**config.mk**
```make
export PLATFORM = ihp-sg13g2
export DESIGN_NAME = ram_port
export DESIGN_NICKNAME = d
export VERILOG_FILES = /design/src/rtl/ram_port_pkg.sv /design/src/rtl/ram_port_array.sv /design/src/rtl/ram_port.sv
export SDC_FILE = /design/constraint.sdc
export NUM_CORES = 2
export LEC_CHECK = 0
export BUFFER_PORTS_ARGS = -buffer_cell sg13g2_buf_2
export CORE_MARGIN = 20
export CORE_UTILIZATION = 65
export CTS_BUF_LIST = sg13g2_buf_8
export CTS_CLUSTER_DIAMETER = 100
export CTS_CLUSTER_SIZE = 4
export DETAILED_ROUTE_END_ITERATION = 12
export HOLD_SLACK_MARGIN = 0.1
export PLACE_DENSITY = 0.86
export SETUP_SLACK_MARGIN = 0.3
export SYNTH_ARGS = -nofsm -noshare
export SYNTH_HDL_FRONTEND = slang
export SYNTH_SLANG_ARGS = --single-unit
```
**constraint.sdc**
```tcl
create_clock -name clk -period 42.3 [get_ports clk]
set_clock_uncertainty 0.1 [all_clocks]
set_input_delay 10.575 -clock clk [delete_from_list [all_inputs] [get_ports clk]]
set_output_delay 10.575 -clock clk [all_outputs]
set_load 0.1 [all_outputs]
```
**src/rtl/ram_port_pkg.sv**
```systemverilog
// Shared definitions for the ram_port memory responder: FSM encoding,
// request counter width and default parameter values.
package ram_port_pkg;

  typedef enum logic [1:0] {
    IDLE = 2'b00,
    BUSY = 2'b01,
    DONE = 2'b10
  } state_t;

  localparam int CNT_W       = 4;
  localparam int D_WIDTH_DEF = 4;
  localparam int A_WIDTH_DEF = 8;
  localparam int LATENCY_DEF = 2;

  // Counter preload: BUSY lasts exactly lat cycles, counting down to zero.
  function automatic logic [CNT_W-1:0] cnt_load(input int lat);
    return CNT_W'(lat - 1);
  endfunction

endpackage

```
**src/rtl/ram_port_array.sv**
```systemverilog
// Word storage for ram_port: synchronous write, registered synchronous read,
// asynchronous clear of every word and of the read register.
module ram_port_array #(
  parameter int w_width = 4,
  parameter int a_width = 8
) (
  input  logic               clk,
  input  logic               clr,
  input  logic               we,
  input  logic               re,
  input  logic [a_width-1:0] addr,
  input  logic [w_width-1:0] wdata,
  output logic [w_width-1:0] rdata
);

  localparam int DEPTH = 1 << a_width;

  logic [w_width-1:0] mem [DEPTH];

  always_ff @(posedge clk or posedge clr) begin
    if (clr) begin
      for (int i = 0; i < DEPTH; i++) mem[i] <= '0;
      rdata <= '0;
    end else begin
      if (we) mem[addr] <= wdata;
      if (re) rdata <= mem[addr];
    end
  end

endmodule

```
**src/rtl/ram_port.sv**
```systemverilog
// Single-ported multi-cycle memory responder with busy/odv handshake.
// Optional read parity checking is enabled by defining RAM_PORT_PARITY_EN.
module ram_port
  import ram_port_pkg::*;
#(
  parameter int d_width = D_WIDTH_DEF,
  parameter int a_width = A_WIDTH_DEF,
  parameter int latency = LATENCY_DEF
) (
  input  logic               clk,
  input  logic               clr,
  input  logic [a_width-1:0] addr,
  input  logic [d_width-1:0] data_in,
  input  logic               rw,
  input  logic               ce,
  output logic [d_width-1:0] data_out,
  output logic               odv,
  output logic               busy
`ifdef RAM_PORT_PARITY_EN
  ,
  output logic               perr,
  input  logic               pinj
`endif
);

`ifdef RAM_PORT_PARITY_EN
  localparam int W_WIDTH = d_width + 1;
`else
  localparam int W_WIDTH = d_width;
`endif

  state_t             state, state_nxt;
  logic [CNT_W-1:0]   cnt;
  logic [a_width-1:0] addr_p0;
  logic [d_width-1:0] data_p0;
  logic               rw_p0;
  logic               accept, complete, we, re;
  logic [W_WIDTH-1:0] wdata, rdata;
`ifdef RAM_PORT_PARITY_EN
  logic               pinj_p0;
`endif

  // A new request is taken in IDLE or DONE; ce is ignored while BUSY.
  assign accept   = ce && (state != BUSY);
  assign complete = (state == BUSY) && (cnt == '0);

  always_ff @(posedge clk or posedge clr) begin
    if (clr) state <= IDLE;
    else     state <= state_nxt;
  end

  always_comb begin
    state_nxt = state;
    case (state)
      IDLE, DONE: state_nxt = ce ? BUSY : IDLE;
      BUSY:       if (cnt == '0) state_nxt = DONE;
      default:    state_nxt = IDLE;
    endcase
  end

  always_comb begin
    busy = (state == BUSY);
    odv  = (state == DONE);
    we   = complete && !rw_p0;
    re   = complete && rw_p0;
  end

  always_ff @(posedge clk or posedge clr) begin
    if (clr)                              cnt <= '0;
    else if (accept)                      cnt <= cnt_load(latency);
    else if (state == BUSY && cnt != '0)  cnt <= cnt - 1'b1;
  end

  // Stage p0: request latch; only these copies are used after acceptance.
  always_ff @(posedge clk) begin
    if (accept) begin
      addr_p0 <= addr;
      data_p0 <= data_in;
      rw_p0   <= rw;
`ifdef RAM_PORT_PARITY_EN
      pinj_p0 <= pinj;
`endif
    end
  end

`ifdef RAM_PORT_PARITY_EN
  assign wdata = {(^data_p0) ^ pinj_p0, data_p0};
  assign perr  = odv && rw_p0 && (rdata[d_width] != (^rdata[d_width-1:0]));
`else
  assign wdata = data_p0;
`endif

  assign data_out = rdata[d_width-1:0];

  ram_port_array #(
    .w_width(W_WIDTH),
    .a_width(a_width)
  ) u_array (
    .clk  (clk),
    .clr  (clr),
    .we   (we),
    .re   (re),
    .addr (addr_p0),
    .wdata(wdata),
    .rdata(rdata)
  );

endmodule

```
Yosys cells after proc, flatten, opt, wreduce, memory -nomap -nowiden
Index checks and enable logic that the tools add are counted.

storage, ports and cells
  word-level logic and storage cells = 293
  bits in registers = 1047
  output and inout bits = 6
  bits of input ports = 16

operators by class
  $add $sub $neg = 1
  bitwise gates (word level) = 1
  multiplexer cells = 11
  reduce and logical (&&, ||, !) cells = 12
  magnitude comparators = 2
  equality and inequality tests = 4

operators with widths
  operator               number
  $bwmux W1024           1
  $bmux W4 S8            1
  $demux W4 S8           1
  $mux W4                5
  $ge A9 B9 Y1 const B   1
  $lt A9 B1 Y1 const B   1
  $not A8 Y9             1
  $logic_and A1 B1 Y1    6
  $logic_not A4 Y1       1
  $ne A2 B1 Y1 const B   2
  $pmux W2 S2            1
  $reduce_bool A4 Y1     1
  $sub A4 B1 Y4 const B  1
  $eq A2 B1 Y1 const B   1
  $eq A2 B2 Y1 const B   1
  $logic_not A2 Y1       1
  $mux W2                1
  $reduce_bool A2 Y1     1
  $reduce_or A2 Y1       1
  $logic_not A1 Y1       1
  $mux W1                1

Depth between registers and ports, before layout
  depth in word-level cells = 6
  gate-level depth with buffers = 13
  depth with buffers taken out = 7

Hierarchy
From an unflattened synthesis, not the netlist that was laid out.

unflattened totals
  cells, all modules = 3274
  area, all modules = 91421.1 sq um

modules (own cells, without submodules)
  module          times used  area each (sq um)  cells an instance  sequential area each (sq um)
  ram_port_array  1           89944.2            3213               50360.5
  ram_port        1           1476.9             61                 930.8

Least setup slack after synthesis
Ideal clock, no wire load.

  kind = register to output
  start = register state[1]
  end = output odv
  arrival = 0.821 ns
  slack = 30.804 ns
  data required time = 31.625 ns
  cell stages (with the launch flop) = 2
  path buffers = 0
  path through = dfrbpq_1 > nor2b_1

on the way
  cells in the longest elaborated chain, start to end = 1

ends and longest elaborated chain
  item                    line            RTL
  from (decl)             ram_port.sv:32  state_t state, state_nxt;
  from (signal assigned)  ram_port.sv:49  else state <= state_nxt;
  $eq A2 B2 Y1            ram_port.sv:63  odv = (state == DONE);
  to (decl)               ram_port.sv:17  output logic odv,

No other way between the ends.

==> flow_summary_export.csv <==
group,metric,value,unit
cells_and_area,diodes,0,
timing,hold_viol_final,0,
worst_hold_path,min-delay-path-class,"flop to flop",
setup_path,timing_worst_setup_path_type,"primary input to async pin",
synthesis,synth.lib_cells_used.distinct,34,
setup_path,timing.critical_path.required,42.46,ns
cts,cts-buffers-inserted,344,
floorplanning,initial_core_util,0.6573,
power,power.leakage,3252,nW
timing,worstMarginPinSlew,1.425,ns
setup_path,critical_path_fanouts_max,8,
run_status,violated_checks,"fanout limit",
grt,number_of_global_route_vias_before_repair,34220,
cts,max-clock-path-buffers,4,
floorplanning,top_level_ports,22,
floorplanning,die_w,414.0,microns
routing,post-route-drc-count,0,
routing,wl_per_cell,46.97,microns
routing,detail-route-antenna-nets,0,
power,vdd_ir_drop_max,0.8256,mV
synthesis,post_synth_inst_count,3481,
power,powerDensity,33.29,mW/mm^2
timing,setup_viol,0,
grt,global_route_wire_length_before_repair,284300,microns
placement,gp_congestion,0.5165,
cts,cts.repair_timing.setup_buffer_count,0,
cts,cts_hold_buf,0,
setup_path,worst_r2r_path_depth,16,
placement,dp_hpwl,137600,microns
grt,grt_antenna_before_repair,0,
synthesis,syn-cell-area,0.09093,sq mm
routing,dr_total_vias,33290,
cts,clk_transition_reported_paths,0.03,ns
cells_and_area,synthToLayoutAreaGrowth,10.06,%
routing,dr.pass1.iters,5,
synthesis,ys_dominant_reg_cell,"sg13g2_dfrbpq_1",
cts,htreeDepth,6,
floorplanning,inserted_tap_cell_count,0,
run_status,status,"finished, violations left",
synthesis,post_synth.cell_area_avg,26.12,sq um
setup_path,crit-reg2reg-launch,"addr_p0[1]",
cells_and_area,nets,4091,
routing,detail_route.iter0.violations,2421,
grt,grt_start_max_net_pins,17,
floorplanning,core,0.1383,sq mm
placement,port_buffers,21,
synthesis,synth.yosys.seq_area_share,0.5641,
timing,timing.final.crit_period,13.31,ns
setup_path,regToRegEndpoint,"u_array.rdata[2]",
cts,cts_tree,"done",
timing,hold-worst-slack,0.2049,ns
timing,number_of_max_fanout_violations_in_the_final_report,1,
worst_hold_path,hold_path_end,"u_array.rdata[2]",
worst_hold_path,whs_path_depth,2,
worst_hold_path,worst_hold_startpoint,"u_array.rdata[2]",
timing,max_clock_freq,75.11,MHz
synthesis,synth_register_bits,1047,
cells_and_area,final_std_cells_w_o_fill,4097,
setup_path,critical_path.endpoint_type,"async pin",
grt,grt_overflow,0,
floorplanning,die_y,414.0,microns
setup_path,regToRegSetupSlack,38.43,ns
routing,totalWireLength,192400,microns
cells_and_area,post_route_cells_drive_above_1_share,0.1596,
setup_path,worst_ep_arrival_time,13.48,ns
placement,pre_cts_slack,28.53,ns
synthesis,yosys_warnings,1,
run,maxCapViolations,0,
cts,postCtsResizedCells,0,
routing,viasPerCell,8.126,
cts,buffer_cell_driving_the_clock_tree_root,"sg13g2_buf_8",
timing,slew_headroom,0.4318,
timing,final-max-slew-violation-count,0,
timing,period_share,0.3148,
setup_path,critical_path.startpoint_type,"primary input",
timing,totalNegativeSetupSlack,0,ns
cts,clock_insertion_delay_at_the_later_pin_of_the_skew_report,0.46,ns
timing,final.setup.worst_slack,28.99,ns
cts,clock_sink_count,1047,
floorplanning,area_enclosed_by_the_die_boundary,0.1714,sq mm
floorplanning,core.rowCount,98,
placement,post-place-cells,3729,
timing,grt_setup_unrepaired,"false",
grt,grt_util_all_layers,0.1428,
==> flip-flops by register name (all words and copies together) (netlist names) <==
register,cells
addr_p0,8
cnt,4
data_p0,4
rw_p0,1
state,2
u_array.mem,1024
u_array.rdata,4
==> synthesized netlist by cell type, drive strengths merged (4+ instances only) <==
| library cell | instances | area (sq um) |
|---|---|---|
| nand3 | 33 | 299.4 |
| nor3 | 21 | 190.5 |
| and2 | 7 | 63.50 |
| nor2b | 19 | 176.0 |
| buf | 326 | 3685 |
| nor2 | 69 | 515.3 |
| nor4 | 8 | 97.98 |
| o21ai | 76 | 689.5 |
| a21oi | 26 | 235.9 |
| a221oi | 35 | 508.0 |
| nand2b | 85 | 771.1 |
| nand2 | 309 | 3186 |
| or2 | 12 | 108.9 |
| or4 | 4 | 58.06 |
| nand4 | 10 | 108.9 |
| a22oi | 70 | 759.4 |
| mux4 | 220 | 8383 |
| mux2 | 1079 | 19580 |
| dfrbpq | 1047 | 51290 |
| inv | 13 | 70.76 |
==> worst max-delay path by stage <==
stage / startpoint / to / slack (ns)
6_report: clr / u_array.mem[88] / 28.99
5_1_grt: clr / u_array.mem[88] / 28.85
4_1_cts: clr / u_array.mem[88] / 29.06
3_5_place_dp: clr / u_array.mem[250] / 28.53
3_3_place_gp: clr / u_array.mem[246] / 28.68
2_1_floorplan: clr / cnt[0] / 14.11
==> worst max-delay path: stages <==
cell	delay, ns
sg13g2_buf_2	0.06
sg13g2_inv_1	0.16
sg13g2_buf_1	0.24
sg13g2_buf_1	0.25
sg13g2_buf_1	0.24
sg13g2_buf_1	0.23
sg13g2_buf_1	0.26
sg13g2_buf_1	0.26
sg13g2_buf_1	0.20
sg13g2_buf_1	0.25
sg13g2_buf_1	0.24
sg13g2_buf_1	0.24
sg13g2_buf_1	0.26
==> kinds of logic after synthesis <==
| family | count (synthesis) | synth area share |
|---|---|---|
| simple gates | 585 | 0.06250 |
| compound gates | 210 | 0.02453 |
| mux | 1299 | 0.3075 |
| flops | 1047 | 0.5641 |
| other cells | 1 | 0.00007982 |
| buf+inv | 339 | 0.04131 |
==> placed cells by master (no fill, tap or decap), drive strengths merged, types with 4 or more instances in the layout <==
master,count
a22oi,70
o21ai,76
nand2,309
mux4,220
a221oi,35
or2,12
nor2b,19
nand2b,85
nand3,33
tiehi,13
and2,7
nor4,8
nor3,21
dfrbpq,1047
inv,16
mux2,1079
buf,927
a21oi,26
nand4,10
or4,4
nor2,69
==> cell type report <==
type	count	area, sq um
clock inverter	3	19.96
clock buffer	365	8609
tie	13	94.35
timing repair buffer	562	4117
sequential	1047	51290
inverter	13	70.76
multi-input combinational	2094	35880
fill	4899	38260
==> report_power, final <==
| group | total [mW] | internal (mW) | switching [mW] |
|---|---|---|---|
| Combinational | 0.823 | 0.374 | 0.448 |
| Sequential | 1.55 | 1.50 | 0.0509 |
| Clock | 0.962 | 0.631 | 0.328 |
==> layer usage <==
metal / wire length [microns] / global-route usage / up-vias
Metal3: 83660 / 0.2233 / 1621
Metal2: 94590 / 0.3449 / 16570
Metal5: 1416 / 0.001778 / -
Metal4: 12780 / 0.01429 / 109
Metal1: - / - / 14990
==> stage by stage <==
stage	total power [mW]	instance area, sq um	utilization
after CTS	3.302	100100	0.7234
final	3.332	100100	0.7234
after global placement	2.333	91450	0.6611
after floorplan	2.205	91020	-
after detailed placement	2.351	91450	0.6611
after global routing	3.404	100100	0.7234
Power figures use the tool's default switching activity.
